==> src/rtl/uart_pkg.sv <==
// Shared definitions for the parametrised UART transmitter: FSM states,
// parity mode encodings and the default bit period.
package uart_pkg;

    typedef enum logic [2:0] {
        IDLE,
        START,
        DATA,
        PARITY,
        STOP
    } tx_state_e;

    localparam int unsigned PARITY_NONE = 0;
    localparam int unsigned PARITY_ODD  = 1;
    localparam int unsigned PARITY_EVEN = 2;

    // 50 MHz system clock / 115200 baud
    localparam int unsigned DEFAULT_CLKS_PER_BIT = 434;

    // Even mode sends the XOR of the data bits, odd mode its complement.
    // Narrower words are zero-extended, which leaves the XOR unchanged.
    function automatic logic parity_bit(input logic [8:0] data, input int unsigned mode);
        return (mode == PARITY_EVEN) ? ^data : ~^data;
    endfunction

endpackage

==> src/rtl/uart_tx_fifo.sv <==
// Synchronous first-word-fall-through FIFO feeding the UART transmitter;
// dout_o is valid whenever empty_o is low.
module uart_tx_fifo #(
    parameter int unsigned WIDTH = 8,
    parameter int unsigned DEPTH = 4
) (
    input  logic                     clk_i,
    input  logic                     rst_i,
    input  logic                     push_i,
    input  logic                     pop_i,
    input  logic [WIDTH-1:0]         din_i,
    output logic [WIDTH-1:0]         dout_o,
    output logic [$clog2(DEPTH):0]   count_o,
    output logic                     full_o,
    output logic                     empty_o
);

    localparam int unsigned AW = $clog2(DEPTH);
    localparam logic [AW:0] FULL_COUNT = (AW+1)'(DEPTH);

    logic [WIDTH-1:0] mem_q [DEPTH];
    logic [AW-1:0]    wr_ptr_q;
    logic [AW-1:0]    rd_ptr_q;
    logic [AW:0]      count_q;
    logic             do_push;
    logic             do_pop;

    assign full_o  = (count_q == FULL_COUNT);
    assign empty_o = (count_q == '0);
    assign do_push = push_i && !full_o;
    assign do_pop  = pop_i && !empty_o;
    assign dout_o  = mem_q[rd_ptr_q];
    assign count_o = count_q;

    always_ff @(posedge clk_i) begin
        if (do_push) begin
            mem_q[wr_ptr_q] <= din_i;
        end
    end

    always_ff @(posedge clk_i) begin
        if (rst_i) begin
            wr_ptr_q <= '0;
            rd_ptr_q <= '0;
            count_q  <= '0;
        end else begin
            if (do_push) begin
                wr_ptr_q <= wr_ptr_q + 1'b1;
            end
            if (do_pop) begin
                rd_ptr_q <= rd_ptr_q + 1'b1;
            end
            case ({do_push, do_pop})
                2'b10:   count_q <= count_q + 1'b1;
                2'b01:   count_q <= count_q - 1'b1;
                default: count_q <= count_q;
            endcase
        end
    end

endmodule

==> src/rtl/uart_tx_param.sv <==
// Parametrised UART transmitter: FIFO-buffered words are sent LSB first with
// optional parity and 1 or 2 stop bits, frames back-to-back with no idle gap.
module uart_tx_param
    import uart_pkg::*;
#(
    parameter int unsigned CLKS_PER_BIT = DEFAULT_CLKS_PER_BIT,
    parameter int unsigned DATA_BITS    = 8,
    parameter int unsigned PARITY_MODE  = PARITY_NONE,
    parameter int unsigned STOP_BITS    = 1,
    parameter int unsigned FIFO_DEPTH   = 4
) (
    input  logic                          CLOCK,
    input  logic                          RESET,
    input  logic                          TX_DATA_VALID,
    input  logic [DATA_BITS-1:0]          TX_BYTE,
    output logic                          O_TX_READY,
    output logic                          O_TX_SERIAL,
    output logic                          O_TX_BUSY,
    output logic                          O_TX_DONE,
    output logic [$clog2(FIFO_DEPTH):0]   O_FIFO_COUNT
);

    localparam int unsigned BW = $clog2(CLKS_PER_BIT);
    localparam int unsigned IW = $clog2(DATA_BITS);
    localparam logic [BW-1:0] BAUD_LAST = BW'(CLKS_PER_BIT - 1);
    localparam logic [BW-1:0] BAUD_PRE  = BW'(CLKS_PER_BIT - 2);
    localparam logic [IW-1:0] BIT_LAST  = IW'(DATA_BITS - 1);
    localparam logic          STOP_LAST = 1'(STOP_BITS - 1);

    generate
        if (DATA_BITS < 5 || DATA_BITS > 9) begin : g_bad_data_bits
            $error("uart_tx_param: DATA_BITS must be 5..9");
        end
        if (STOP_BITS < 1 || STOP_BITS > 2) begin : g_bad_stop_bits
            $error("uart_tx_param: STOP_BITS must be 1 or 2");
        end
        if (FIFO_DEPTH < 2 || (FIFO_DEPTH & (FIFO_DEPTH - 1)) != 0) begin : g_bad_depth
            $error("uart_tx_param: FIFO_DEPTH must be a power of two >= 2");
        end
        if (CLKS_PER_BIT < 2) begin : g_bad_cpb
            $error("uart_tx_param: CLKS_PER_BIT must be >= 2");
        end
        if (PARITY_MODE > PARITY_EVEN) begin : g_bad_parity
            $error("uart_tx_param: PARITY_MODE must be 0, 1 or 2");
        end
    endgenerate

    tx_state_e             state_q;
    logic [BW-1:0]         baud_q;
    logic [IW-1:0]         bit_q;
    logic                  stop_q;
    logic [DATA_BITS-1:0]  shift_q;
    logic                  par_q;
    logic                  serial_q;
    logic                  busy_q;
    logic                  done_q;

    logic                  fifo_push;
    logic                  fifo_pop;
    logic                  fifo_full;
    logic                  fifo_empty;
    logic [DATA_BITS-1:0]  fifo_dout;
    logic                  baud_end;
    logic                  stop_end;

    assign O_TX_READY = !fifo_full;
    assign fifo_push  = TX_DATA_VALID && O_TX_READY;
    assign baud_end   = (baud_q == BAUD_LAST);
    assign stop_end   = (state_q == STOP) && baud_end && (stop_q == STOP_LAST);
    assign fifo_pop   = !fifo_empty && ((state_q == IDLE) || stop_end);

    uart_tx_fifo #(
        .WIDTH (DATA_BITS),
        .DEPTH (FIFO_DEPTH)
    ) u_fifo (
        .clk_i   (CLOCK),
        .rst_i   (RESET),
        .push_i  (fifo_push),
        .pop_i   (fifo_pop),
        .din_i   (TX_BYTE),
        .dout_o  (fifo_dout),
        .count_o (O_FIFO_COUNT),
        .full_o  (fifo_full),
        .empty_o (fifo_empty)
    );

    // The shift register moves right once per data bit, so shift_q[0] is
    // always the bit on the line; parity is captured when the word is popped.
    always_ff @(posedge CLOCK) begin
        if (RESET) begin
            state_q  <= IDLE;
            baud_q   <= '0;
            bit_q    <= '0;
            stop_q   <= 1'b0;
            shift_q  <= '0;
            par_q    <= 1'b0;
            serial_q <= 1'b1;
            busy_q   <= 1'b0;
            done_q   <= 1'b0;
        end else begin
            done_q <= 1'b0;
            baud_q <= baud_end ? '0 : baud_q + 1'b1;
            unique case (state_q)
                IDLE: begin
                    baud_q <= '0;
                    if (fifo_pop) begin
                        shift_q  <= fifo_dout;
                        par_q    <= parity_bit(9'(fifo_dout), PARITY_MODE);
                        bit_q    <= '0;
                        stop_q   <= 1'b0;
                        serial_q <= 1'b0;
                        busy_q   <= 1'b1;
                        state_q  <= START;
                    end
                end
                START: begin
                    if (baud_end) begin
                        serial_q <= shift_q[0];
                        state_q  <= DATA;
                    end
                end
                DATA: begin
                    if (baud_end) begin
                        if (bit_q == BIT_LAST) begin
                            if (PARITY_MODE != PARITY_NONE) begin
                                serial_q <= par_q;
                                state_q  <= PARITY;
                            end else begin
                                serial_q <= 1'b1;
                                stop_q   <= 1'b0;
                                state_q  <= STOP;
                            end
                        end else begin
                            serial_q <= shift_q[1];
                            shift_q  <= shift_q >> 1;
                            bit_q    <= bit_q + 1'b1;
                        end
                    end
                end
                PARITY: begin
                    if (baud_end) begin
                        serial_q <= 1'b1;
                        stop_q   <= 1'b0;
                        state_q  <= STOP;
                    end
                end
                STOP: begin
                    // Raise done one cycle early so the registered pulse
                    // lines up with the final stop cycle.
                    if (baud_q == BAUD_PRE && stop_q == STOP_LAST) begin
                        done_q <= 1'b1;
                    end
                    if (baud_end) begin
                        if (stop_q != STOP_LAST) begin
                            stop_q <= 1'b1;
                        end else if (fifo_pop) begin
                            shift_q  <= fifo_dout;
                            par_q    <= parity_bit(9'(fifo_dout), PARITY_MODE);
                            bit_q    <= '0;
                            stop_q   <= 1'b0;
                            serial_q <= 1'b0;
                            state_q  <= START;
                        end else begin
                            serial_q <= 1'b1;
                            busy_q   <= 1'b0;
                            state_q  <= IDLE;
                        end
                    end
                end
                default: begin
                    serial_q <= 1'b1;
                    busy_q   <= 1'b0;
                    state_q  <= IDLE;
                end
            endcase
        end
    end

    assign O_TX_SERIAL = serial_q;
    assign O_TX_BUSY   = busy_q;
    assign O_TX_DONE   = done_q;

endmodule

==> config.mk <==
export PLATFORM = ihp-sg13g2
export DESIGN_NAME = uart_tx_param
export DESIGN_NICKNAME = d
export VERILOG_FILES = /design/src/rtl/uart_pkg.sv /design/src/rtl/uart_tx_fifo.sv /design/src/rtl/uart_tx_param.sv
export SDC_FILE = /design/constraint.sdc
export NUM_CORES = 1
export LEC_CHECK = 0
export ABC_AREA = 1
export BUFFER_PORTS_ARGS = -buffer_cell sg13g2_buf_2
export CORE_MARGIN = 20
export CORE_UTILIZATION = 45
export CTS_BUF_LIST = sg13g2_buf_8
export DETAILED_ROUTE_END_ITERATION = 16
export PLACE_DENSITY_LB_ADDON = 0.2
export REMOVE_ABC_BUFFERS = 1
export SETUP_SLACK_MARGIN = 0.5
export SLEW_MARGIN = 40
export SYNTH_ARGS = -nofsm -noshare
export SYNTH_HDL_FRONTEND = slang
export SYNTH_HIERARCHICAL = 1
export SYNTH_SLANG_ARGS = --single-unit
==> constraint.sdc <==
create_clock -name CLOCK -period 2.9 [get_ports CLOCK]
set_input_delay 0.145 -clock CLOCK [delete_from_list [all_inputs] [get_ports CLOCK]]
set_output_delay 0.145 -clock CLOCK [all_outputs]
set_load 0.005 [all_outputs]
==> results of run 1 <==
[report_power, final]
part	internal [mW]	switching, mW
Sequential	1.69	0.118
Clock	0.439	0.262
Combinational	0.313	0.446
Total	2.44	0.827
[layout make-up]
type | instances | share of cell area (%)
clock buffer | 17 | 5.67
multi-input combinational | 272 | 32.8
clock inverter | 13 | 1.00
inverter | 36 | 2.97
sequential | 67 | 46.4
timing repair buffer | 38 | 4.33
tie | 67 | 6.87
[metrics by stage]
stage          power (mW)  setup slack, ns
2_1_floorplan        2.35             1.53
5_1_grt              3.47             1.20
3_5_place_dp         2.58             1.38
3_3_place_gp         2.56             1.46
6_report             3.27             1.37
4_1_cts              3.29             1.38
[state kept, by name, indices dropped and copies added, names as in the netlist, named ones only]
signal and cells:
state_q 3, O_TX_DONE 1, u_fifo/mem_q 32, O_TX_SERIAL 1
u_fifo/rd_ptr_q 2, bit_q 3, shift_q 8, u_fifo/count_o 3
baud_q 9, O_TX_BUSY 1, u_fifo/wr_ptr_q 2
[cell families after synthesis]
kind of cell | synth area share, %
xor gates and xnor gates | 0.478
other | 0.239
DFF | 54.1
and+or+nand+nor | 24.0
AOI/OAI and AO/OA | 13.8
buffers and inverters | 7.42
[layer usage]
layer	GRT usage, %	share of wire [%]
Metal2	13.7	55
Metal3	8.63	43
Metal4	0.114	2.3
Metal5	0	0
[cells in the mapped netlist, drive strengths merged]
library cell,instances,share of area [%]
nand2,93,11
dfrbpq,67,54
o21ai,44,6.6
a21oi,37,5.6
inv,36,3.5
nor2,29,3.5
nor2b,22,3.3
buf,17,3.9
nor3,16,2.5
nand3,14,2.1
a22oi,9,1.6
nand2b,4,0.69
nand4,2,0.36
tiehi,2,0.24
xnor2,1,0.24
xor2,1,0.24
[worst min-delay path by stage]
stage          startpoint         to  slack [ns]  depth (start not counted)
2_1_floorplan       RESET  O_TX_BUSY        0.20                          1
3_3_place_gp        RESET  O_TX_BUSY        0.27                          2
3_5_place_dp        RESET  O_TX_BUSY        0.27                          2
4_1_cts             RESET  O_TX_BUSY        0.04                          2
5_1_grt             RESET  O_TX_BUSY        0.05                          2
6_report            RESET  O_TX_BUSY        0.05                          2
==> impl_summary.txt, run 1 <==
----------------------------------------------------
[Outcome]
  Status ... complete, but fails checks
  Failing checks ... fanout limit

[CTS]
  Clock net sink count ... 67
  Total CTS buffers ... 17
  Register clock-pin slew on the reported worst setup and hold paths ... 0.03 ns
  Worst-Skew Late Latency ... 0.22 ns
  Gates resized, CTS repair ... 0
  Number of levels the H-tree was split into ... 4
  TritonCTS clock tree ... built
  Hold_buf cts ... 0
  Clock tree buffer depth ... 2
  CTS root buffer ... sg13g2_buf_8
  Post-CTS setup buffers ... 0

[Worst setup path]
  WP data arrival ... 1.63 ns
  Buffer and inverter count on the worst path ... 3
  WP data required ... 3.00 ns
  Largest stage delay on the critical path ... 0.20 ns
  Critical path origin ... u_fifo/count_o[1]
  Highest net fanout along the worst path ... 8
  Reg-to-reg critical path startpoint ... u_fifo/count_o[1]
  Category of cells accounting for the largest share of critical-path delay ... simple AND/OR/NAND/NOR gates
  Crit. End Element ... flop
  Kind of critical path ... reg2reg
  Type of origin of the critical path ... flop
  Reg2reg setup slack ... 1.37 ns
  Critical R2R Capture ... shift_q[5]
  Worst r2r path cells ... 10
  CP Cell Sequence ... nor2_2, nand2_1, inv_1, nor2_1, o21ai_1, nand2_2, buf_1, buf_1, o21ai_1, nor2b_1
  Number of cells on the critical path ... 10
  Critical-path top delay cell ... sg13g2_dfrbpq_1
  Capture point of the worst path ... shift_q[5]

[STA]
  Final sum of negative setup slack ... 0 ns
  Fin Clk Skew ... 0.00478 ns
  Post-Route Hold Slack ... 0.0507 ns
  Worst slew pin tran ... 0.382 ns
  Worst max-slew margin expressed relative to the limit ... 84.8%
  Total of endpoints with negative setup slack in the final report ... 0
  RSZ-0062 raised after global routing ... no
  Final Hold Fails ... 0
  Shortest clock period the worst path allows after layout ... 1.53 ns
  Number of max-fanout violations in the final report ... 1
  Share of the clock period used by the worst path ... 52.8%
  Final max-slew violation count ... 0
  Highest clock rate ... 0.654 GHz

[Drt]
  Detailed-routed wire length on Metal4 ... 208 um
  Post-route DRC ... 0
  Routed via count divided by cell count ... 5.28
  Routed Metal3 length ... 3850 um
  Starting DRC count in detailed routing ... 80
  Via count ... 2692
  Routed wire per std cell ... 17.5 um
  Wire length the detailed router placed on Metal2 ... 4890 um
  Detailed-route wire length ... 8950 um
  Final ANT Viol Nets ... 0
  Detailed-routing iteration count for the pre-antenna-repair pass ... 4

[Floorplanning]
  Full die area ... 24400 sq um
  Floorplan row count ... 30
  CORE AREA ... 13100 sq um
  Tapcell Cnt ... 0
  Starting utilization of the core area ... 46.3%
  Io pins ... 18
  Die height ... 156 um
  Die Width ... 156 um

[Power]
  Leakage power figure ... 406 nW
  Power density of the placed cells ... 462 nW/um^2
  Largest voltage drop on the vdd net ... 4270 uV

[Synthesis]
  Number of instances in the synthesized netlist ... 394
  Post-Syn Area ... 6070 sq um
  Yosys warning total ... 4
  Sequential cell area fraction in the yosys report ... 54.1%
  Syn_area_per_cell ... 15.4 sq um
  Distinct cell type count of the synthesized netlist ... 26
  Number of register bits inferred by synthesis ... 67

[Cells and area]
  Final core utilization ... 54.0%
  Sequential cell area ... 3280 sq um
  Final Instance Count excl. Fillers ... 510
  Summed area of non-filler cells in the final layout ... 7080 sq um
  Net total in the final layout ... 510
  Commonest non-fill, non-tap cell in the layout ... sg13g2_nand2_1
  Share of layout cells above drive strength 1 ... 9.02%
  Number of antenna repair diodes ... 0
  Commonest cells after routing, fill and taps aside ... 87 x sg13g2_nand2_1, 67 x sg13g2_dfrbpq_1, 67 x sg13g2_tiehi
  Footprint of the multi-input gates ... 2320 sq um
  Filler cell count in the final layout ... 761
  Layout overhead on the synthesized area ... 16.7%

[Place]
  Global placer's final weighted congestion ... 0.475
  HPWL after detailed placement ... 6910 um
  Buffers on Ports ... 17
  Post-detailed-placement cell area ... 6610 sq um
  Placed cell count ... 480

[Flow run]
  Maximum capacitance violations ... 0

[Hold path]
  Type of the worst min-delay path ... in2reg

[GRT]
  Sum of overflow across all layers after global routing ... 0
  Initial antenna violation count ... 0
  Largest net degree at the start of global routing ... 17
  Wire length of the first global-routing pass ... 15400 um
  Via count of the first global-routing pass ... 2822
  Overall global routing resource usage ... 5.45%

----------------------------------------------------
Note: power is estimated with default switching activity, not from simulation.
==> run 2, diff against run 1 <==
- ABC_AREA: 1 -> 0
- clock period: 2.9 -> 1.5 ns (I/O delays scaled with it)
==> impl_summary.txt, run 2 <==
----------------------------------------------------
[Hold path]
  Type of the worst min-delay path ... in2reg
  Startpoint of the tightest hold check path ... RESET

[GRT]
  Initial antenna violation count ... 0 (unchanged)
  Wire length of the first global-routing pass ... 15700 um (+1.7%)
  Metal2 track demand over resource ... 14.6% (+0.95 points)
  Busiest grt layer ... Metal2
  Via count of the first global-routing pass ... 2629 (-6.8%)
  Sum of overflow across all layers after global routing ... 0 (unchanged)
  Metal3 layer usage reported by global route ... 8.68% (+0.051 points)
  Overall global routing resource usage ... 5.70% (+0.25 points)
  Largest net degree at the start of global routing ... 17 (unchanged)
  GR Layer Usage Metal4 ... 0.244% (+0.13 points)

[Place]
  Buffers on Ports ... 17 (unchanged)
  HPWL after detailed placement ... 6490 um (-6.2%)
  Post-detailed-placement cell area ... 6750 sq um (+2.2%)
  Global placer's final weighted congestion ... 0.471 (-0.78%)

[Worst setup path]
  Crit. End Element ... flop
  WP data arrival ... 1.48 ns (-0.15 ns)
  Highest net fanout along the worst path ... 5 (-3)
  Kind of critical path ... reg2reg
  WP data required ... 1.61 ns (-1.39 ns)
  Reg-to-reg critical path startpoint ... baud_q[5]
  Type of origin of the critical path ... flop
  Critical path origin ... baud_q[5]
  Reg2reg setup slack ... 0.13 ns (-1.24 ns)

[STA]
  Worst slew pin tran ... 0.264 ns (-0.118 ns)
  Shortest clock period the worst path allows after layout ... 1.37 ns (-0.162 ns)
  Share of the clock period used by the worst path ... 91.2% (+38 points)
  RSZ-0062 raised after global routing ... yes
  Final Hold Fails ... 0 (unchanged)
  Worst max-slew margin expressed relative to the limit ... 89.5% (+4.7 points)
  Total of endpoints with negative setup slack in the final report ... 0 (unchanged)
  Highest clock rate ... 0.731 GHz (+12%)
  Number of max-fanout violations in the final report ... 1 (unchanged)
  Final max-slew violation count ... 0 (unchanged)
  Fin Clk Skew ... 0.00339 ns (-0.00139 ns)

[Cells and area]
  Commonest non-fill, non-tap cell in the layout ... sg13g2_tiehi
  Net total in the final layout ... 453 (-11%)
  Share of layout cells above drive strength 1 ... 21.0% (+12 points)
  Final core utilization ... 58.3% (+4.4 points)
  Commonest cells after routing, fill and taps aside ... 67 x sg13g2_tiehi, 60 x sg13g2_dfrbpq_1, 40 x sg13g2_mux2_1
  Flip-flop count of the largest register after layout ... 32 (unchanged)
  Most flop-heavy register ... u_fifo/mem_q
  Number of antenna repair diodes ... 0 (unchanged)
  Summed area of non-filler cells in the final layout ... 7710 sq um (+9.0%)
  Layout overhead on the synthesized area ... 25.0%
  Largest registers ... u_fifo/mem_q x32, baud_q x9, shift_q x8

[Synthesis]
  Number of register bits inferred by synthesis ... 67 (unchanged)
  Yosys warning total ... 4 (unchanged)
  Count leader, synth ... sg13g2_dfrbpq_1
  Number of instances in the synthesized netlist ... 303 (-23%)
  Most area-consuming cells after synthesis ... sg13g2_dfrbpq_1 53%, sg13g2_mux2_1 12%, sg13g2_mux4_1 4.9%
  Dominant register cell in the synthesized netlist ... sg13g2_dfrbpq_1
  Syn_area_per_cell ... 20.4 sq um (+32%)
  Leading area contributor after synthesis ... sg13g2_dfrbpq_1
  Yosys top cell area share ... 53.2% (-0.91 points)
  Post-Syn Area ... 6170 sq um (+1.7%)
  Most numerous cell types in the synthesized netlist ... 67 x sg13g2_dfrbpq_1, 40 x sg13g2_mux2_1, 29 x sg13g2_nor2_1
  Distinct cell type count of the synthesized netlist ... 37 (+42%)
  Sequential cell area fraction in the yosys report ... 53.2% (-0.91 points)

[Floorplanning]
  Die Width ... 157 um (+0.63%)
  Full die area ... 24700 sq um (+1.3%)
  Io pins ... 18 (unchanged)
  Tapcell Cnt ... 0 (unchanged)
  Die height ... 157 um (+0.63%)
  Starting utilization of the core area ... 46.7% (+0.40 points)
  Floorplan row count ... 30 (unchanged)
  CORE AREA ... 13200 sq um (+0.83%)

[CTS]
  Total CTS buffers ... 17 (unchanged)
  Register clock-pin slew on the reported worst setup and hold paths ... 0.03 ns (about the same)
  Worst-Skew Late Latency ... 0.23 ns (about the same)
  TritonCTS clock tree ... built
  Clock net sink count ... 67 (unchanged)
  Hold_buf cts ... 0 (unchanged)
  Number of levels the H-tree was split into ... 4 (unchanged)
  Clock tree buffer depth ... 2 (unchanged)
  CTS root buffer ... sg13g2_buf_8

[Drt]
  Routed wire per std cell ... 21.5 um (+23%)
  Final ANT Viol Nets ... 0 (unchanged)
  Detailed-route wire length ... 9740 um (+8.9%)
  Detailed-routing iteration count for the pre-antenna-repair pass ... 4 (unchanged)
  Routed via count divided by cell count ... 5.50 (+4.3%)
  Post-route DRC ... 0 (unchanged)
  Via count ... 2493 (-7.4%)
  Starting DRC count in detailed routing ... 69 (-14%)

[Flow run]
  Maximum capacitance violations ... 0 (unchanged)

[Power]
  Power density of the placed cells ... 627 nW/um^2 (+36%)
  Leakage power figure ... 389 nW (-4.2%)
  Largest voltage drop on the vdd net ... 5830 uV (+37%)

[Outcome]
  Status ... complete, but fails checks
  Failing checks ... fanout limit

----------------------------------------------------
==> run 2: changes by cell type in the layout (fill, tap and decap cells not counted), sizes merged, moves of 5 or more <==
cell	previous run	this run
nand3	14	6
nand2b	4	9
mux4	0	8
a21oi	37	19
mux2	0	40
inv	49	22
nor2b	22	9
nor3	16	24
a221oi	0	5
a22oi	9	1
o21ai	44	11
xnor2	1	6
nand2	93	8
buf	55	90
==> run 2: what timing repair did <==
item                                    4_1_cts  5_1_grt
pin swaps                                     8       29
setup buffers                                18       13
endpoints found under the setup margin       65       65
hold endpoints to repair                      0        0
resized for setup                            22       29
==> run 2: report_power, final <==
part | switching, mW | internal (mW)
logic | 0.226 | 0.329
registers | 0.109 | 2.81
clock network | 0.515 | 0.849
total | 0.849 | 3.99
==> run 2: path summary, 6_finish.rpt <==
| path | to | depth (start not counted) |
|---|---|---|
| hold / removal | state_q[1] | 2 |
| setup / recovery | u_fifo/count_o[1] | 9 |
| setup reg to reg | u_fifo/count_o[1] | 9 |
| hold reg to reg | shift_q[5] | 2 |
==> run 2: area by class of cell <==
cell class	count	area [sq um]
repair buffers	73	715
flip-flops and latches	67	3290
fillers	701	5510
clock inverters	13	70.8
inverters	9	61.7
multi-input cells	207	2690
clock buffers	17	401
tie cells	67	486
==> run 2: metrics by stage <==
step / setup TNS (ns) / hold WS (ns) / cells / total power [mW] / setup slack (ns)
4_1_cts: 0 / 0.0268 / 440 / 4.85 / 0.198
2_1_floorplan: -0.00553 / 0.128 / 350 / 3.27 / -0.00553
6_report: 0 / 0.0367 / 453 / 4.84 / 0.132
5_1_grt: 0 / 0.0329 / 453 / 5.03 / 0.0580
3_5_place_dp: 0 / 0.271 / 392 / 3.42 / 0.0821
3_3_place_gp: 0 / 0.267 / 392 / 3.41 / 0.0996
==> run 2: kinds of logic after synthesis <==
kind of cell	count (synthesis)	share of synthesized area [%]
simple gates	110	16.4
flops	67	53.2
mux	48	16.7
compound gates	38	6.17
buf+inv	27	4.68
xor+xnor	11	2.59
other cells	2	0.235
==> run 2: layer usage <==
layer	up-vias	part of all wire [%]	wire length, um
Metal2	1102	57	5540
Metal4	0	1.9	182
Metal1	1358	-	-
Metal3	33	41	4020
Metal5	-	0	0
==> run 2: critical path: stages (launching register included) <==
cell and delay [ns]:
sg13g2_dfrbpq_2 0.19, sg13g2_and2_1 0.10, sg13g2_nand4_1 0.17, sg13g2_o21ai_1 0.17, sg13g2_and2_2 0.17, sg13g2_buf_8 0.09, sg13g2_inv_8 0.02, sg13g2_and3_1 0.09
sg13g2_a221oi_1 0.14, sg13g2_nor2b_1 0.11
==> run 3, diff against run 2 <==
- CORE_MARGIN: 20 -> unset
- CORE_UTILIZATION: 45 -> 34
==> impl_summary.txt, run 3 (same netlist as run 2, synthesis figures left out) <==
----------------------------------------------------
[Floorplanning]
  Starting utilization of the core area ... 34.7% (-12 points)
  Die Width ... 170 um (+8.0%)
  Die height ... 170 um (+8.0%)
  CORE AREA ... 17800 sq um (+34%)
  Full die area ... 28800 sq um (+17%)
  Tapcell Cnt ... 0 (unchanged)
  Floorplan row count ... 35 (+17%)
  Io pins ... 18 (unchanged)

[STA]
  Final max-slew violation count ... 0 (unchanged)
  Shortest clock period the worst path allows after layout ... 1.35 ns (-0.0218 ns)
  Final Hold Fails ... 0 (unchanged)
  Worst slew pin tran ... 0.289 ns (+0.0252 ns)
  Highest clock rate ... 0.743 GHz (+1.6%)
  Total of endpoints with negative setup slack in the final report ... 0 (unchanged)
  Final sum of negative setup slack ... 0 ns (unchanged)
  Number of max-fanout violations in the final report ... 1 (unchanged)
  RSZ-0062 raised after global routing ... yes
  Fin Clk Skew ... 0.00687 ns (+0.00348 ns)
  Worst max-slew margin expressed relative to the limit ... 88.5% (-1.0 points)
  Share of the clock period used by the worst path ... 89.7% (-1.5 points)

[Cells and area]
  Sequential cell area ... 3300 sq um (+0.11%)
  Final core utilization ... 43.7% (-15 points)
  Footprint of the multi-input gates ... 2690 sq um (+0.14%)
  Flip-flop count of the largest register after layout ... 32 (unchanged)
  Commonest non-fill, non-tap cell in the layout ... sg13g2_tiehi
  Share of layout cells above drive strength 1 ... 20.6% (-0.36 points)
  Number of antenna repair diodes ... 0 (unchanged)
  Commonest cells after routing, fill and taps aside ... 67 x sg13g2_tiehi, 58 x sg13g2_dfrbpq_1, 45 x sg13g2_buf_1
  Net total in the final layout ... 461 (+1.8%)
  Largest registers ... u_fifo/mem_q x32, baud_q x9, shift_q x8
  Layout overhead on the synthesized area ... 25.9%
  Most flop-heavy register ... u_fifo/mem_q
  Filler cell count in the final layout ... 1080 (+54%)

[Worst setup path]
  Buffer and inverter count on the worst path ... 1 (-1)
  Worst r2r path cells ... 9 (unchanged)
  Crit. End Element ... flop
  Kind of critical path ... reg2reg
  WP data arrival ... 1.44 ns (-0.04 ns)
  Highest net fanout along the worst path ... 4 (-1)
  Reg2reg setup slack ... 0.15 ns (+0.02 ns)
  Critical-path top delay cell ... sg13g2_dfrbpq_2
  Critical R2R Capture ... u_fifo/count_o[0]
  WP data required ... 1.60 ns (about the same)
  Reg-to-reg critical path startpoint ... baud_q[5]
  Largest stage delay on the critical path ... 0.18 ns (about the same)
  Type of origin of the critical path ... flop
  Category of cells accounting for the largest share of critical-path delay ... simple AND/OR/NAND/NOR gates
  CP Cell Sequence ... and2_1, nand4_1, o21ai_1, and2_2, buf_1, mux2_1, nor2_2, or3_2, a21oi_2

[Drt]
  Routed wire per std cell ... 22.3 um (+3.5%)
  Post-route DRC ... 0 (unchanged)
  Starting DRC count in detailed routing ... 74 (+7.2%)
  Via count ... 2511 (+0.72%)
  Final ANT Viol Nets ... 0 (unchanged)
  Routed via count divided by cell count ... 5.45 (-1.0%)
  Detailed-route wire length ... 10300 um (+5.3%)
  Detailed-routing iteration count for the pre-antenna-repair pass ... 4 (unchanged)

[GRT]
  Largest net degree at the start of global routing ... 17 (unchanged)
  Overall global routing resource usage ... 4.98% (-0.73 points)
  Initial antenna violation count ... 0 (unchanged)
  Wire length of the first global-routing pass ... 16100 um (+3.0%)
  Via count of the first global-routing pass ... 2642 (+0.49%)
  Sum of overflow across all layers after global routing ... 0 (unchanged)

[Power]
  Cell internal power dissipation ... 3.98 mW (-0.20%)
  Net switching fraction of the power ... 17.8% (+0.21 points)
  Largest voltage drop on the vdd net ... 6260 uV (+7.3%)
  Power density of the placed cells ... 624 nW/um^2 (-0.62%)
  Combinational fraction of design power ... 11.3% (-0.2 points)
  Clock power share ... 28.4% (+0.2 points)
  Sequential power share ... 60.3% (about the same)
  Switching component of the power ... 860 uW (+1.3%)
  Leakage power figure ... 665 nW (+71%)

[Hold path]
  Startpoint of the tightest hold check path ... RESET
  Worst Hold Path EP ... state_q[2]
  Hold Path Depth ... 2 (unchanged)
  Type of the worst min-delay path ... in2reg

[CTS]
  Worst-Skew Late Latency ... 0.23 ns (about the same)
  Total CTS buffers ... 17 (unchanged)
  Clock tree buffer depth ... 2 (unchanged)
  Register clock-pin slew on the reported worst setup and hold paths ... 0.03 ns (about the same)
  Number of levels the H-tree was split into ... 4 (unchanged)
  TritonCTS clock tree ... built
  Clock net sink count ... 67 (unchanged)
  Hold_buf cts ... 0 (unchanged)
  CTS root buffer ... sg13g2_buf_8

[Outcome]
  Status ... complete, but fails checks
  Failing checks ... fanout limit

[Place]
  Global placer's final weighted congestion ... 0.460 (-2.4%)
  HPWL after detailed placement ... 6740 um (+3.9%)
  Buffers on Ports ... 17 (unchanged)

[Flow run]
  Maximum capacitance violations ... 0 (unchanged)

----------------------------------------------------
## run 3: changes by cell type in the layout (fill, tap and decap cells not counted), sizes merged
cell | previous run | this run
buf | 90 | 98
## run 3: layout make-up
type | count | area share, %
Clock buffer | 17 | 5.16
Clock inverter | 13 | 0.911
Inverter | 9 | 0.654
Multi-Input combinational cell | 207 | 34.6
Sequential cell | 67 | 42.5
Tie cell | 67 | 6.26
Timing Repair Buffer | 81 | 9.93
## run 3: worst reg2reg max path: stages, from the launching register on
cell             delay (ns)
sg13g2_dfrbpq_2        0.18
sg13g2_and2_1          0.11
sg13g2_nand4_1         0.17
sg13g2_o21ai_1         0.17
sg13g2_and2_2          0.16
sg13g2_buf_1           0.08
sg13g2_mux2_1          0.10
sg13g2_nor2_2          0.03
sg13g2_or3_2           0.16
sg13g2_a21oi_2         0.06
## run 3: timing repair
| item | 4_1_cts | 5_1_grt |
|---|---|---|
| pin swaps | 11 | 24 |
| setup buffers | 28 | 12 |
| gates resized for setup | 26 | 27 |
| endpoints found under the setup margin | 65 | 67 |
## run 3: worst max path at each step
stage                                   end  cells after the start               from
after floorplan           u_fifo/count_o[1]                      7  u_fifo/count_o[1]
after global placement    u_fifo/count_o[1]                      8          baud_q[8]
after detailed placement  u_fifo/count_o[1]                      8          baud_q[8]
after CTS                 u_fifo/count_o[1]                      8          baud_q[7]
after global routing      u_fifo/count_o[0]                      9          baud_q[8]
final                     u_fifo/count_o[0]                      9          baud_q[5]
## run 3: power by group through the flow
stage	combinational [mW]	sequential [mW]	clock, mW
floorplan	0.357	2.91	0
global placement	0.473	2.94	0
detailed placement	0.481	2.94	0
CTS	0.533	2.92	1.41
global route	0.601	2.95	1.48
finish	0.546	2.92	1.38
## run 3: per-stage QoR
step | instances | instance area, sq um | hold WS (ns) | setup slack [ns] | total power, mW
after global routing | 461 | 7770 | 0.00122 | 0.0839 | 5.04
after global placement | 391 | 6740 | 0.245 | 0.0528 | 3.41
final | 461 | 7770 | 0.0178 | 0.154 | 4.84
after CTS | 449 | 7550 | 0.00619 | 0.157 | 4.87
after floorplan | 350 | 6400 | 0.128 | -0.00553 | 3.27
after detailed placement | 391 | 6740 | 0.249 | 0.0295 | 3.43
## run 3: layer usage
layer   wire, um  up-vias  share of wire [%]  track usage, %
Metal5         0        -                  0               0
Metal1         -     1369                  -               -
Metal4       189        0                1.8           0.111
Metal3      4350       36                 42            8.17
Metal2      5720     1106                 56            12.0
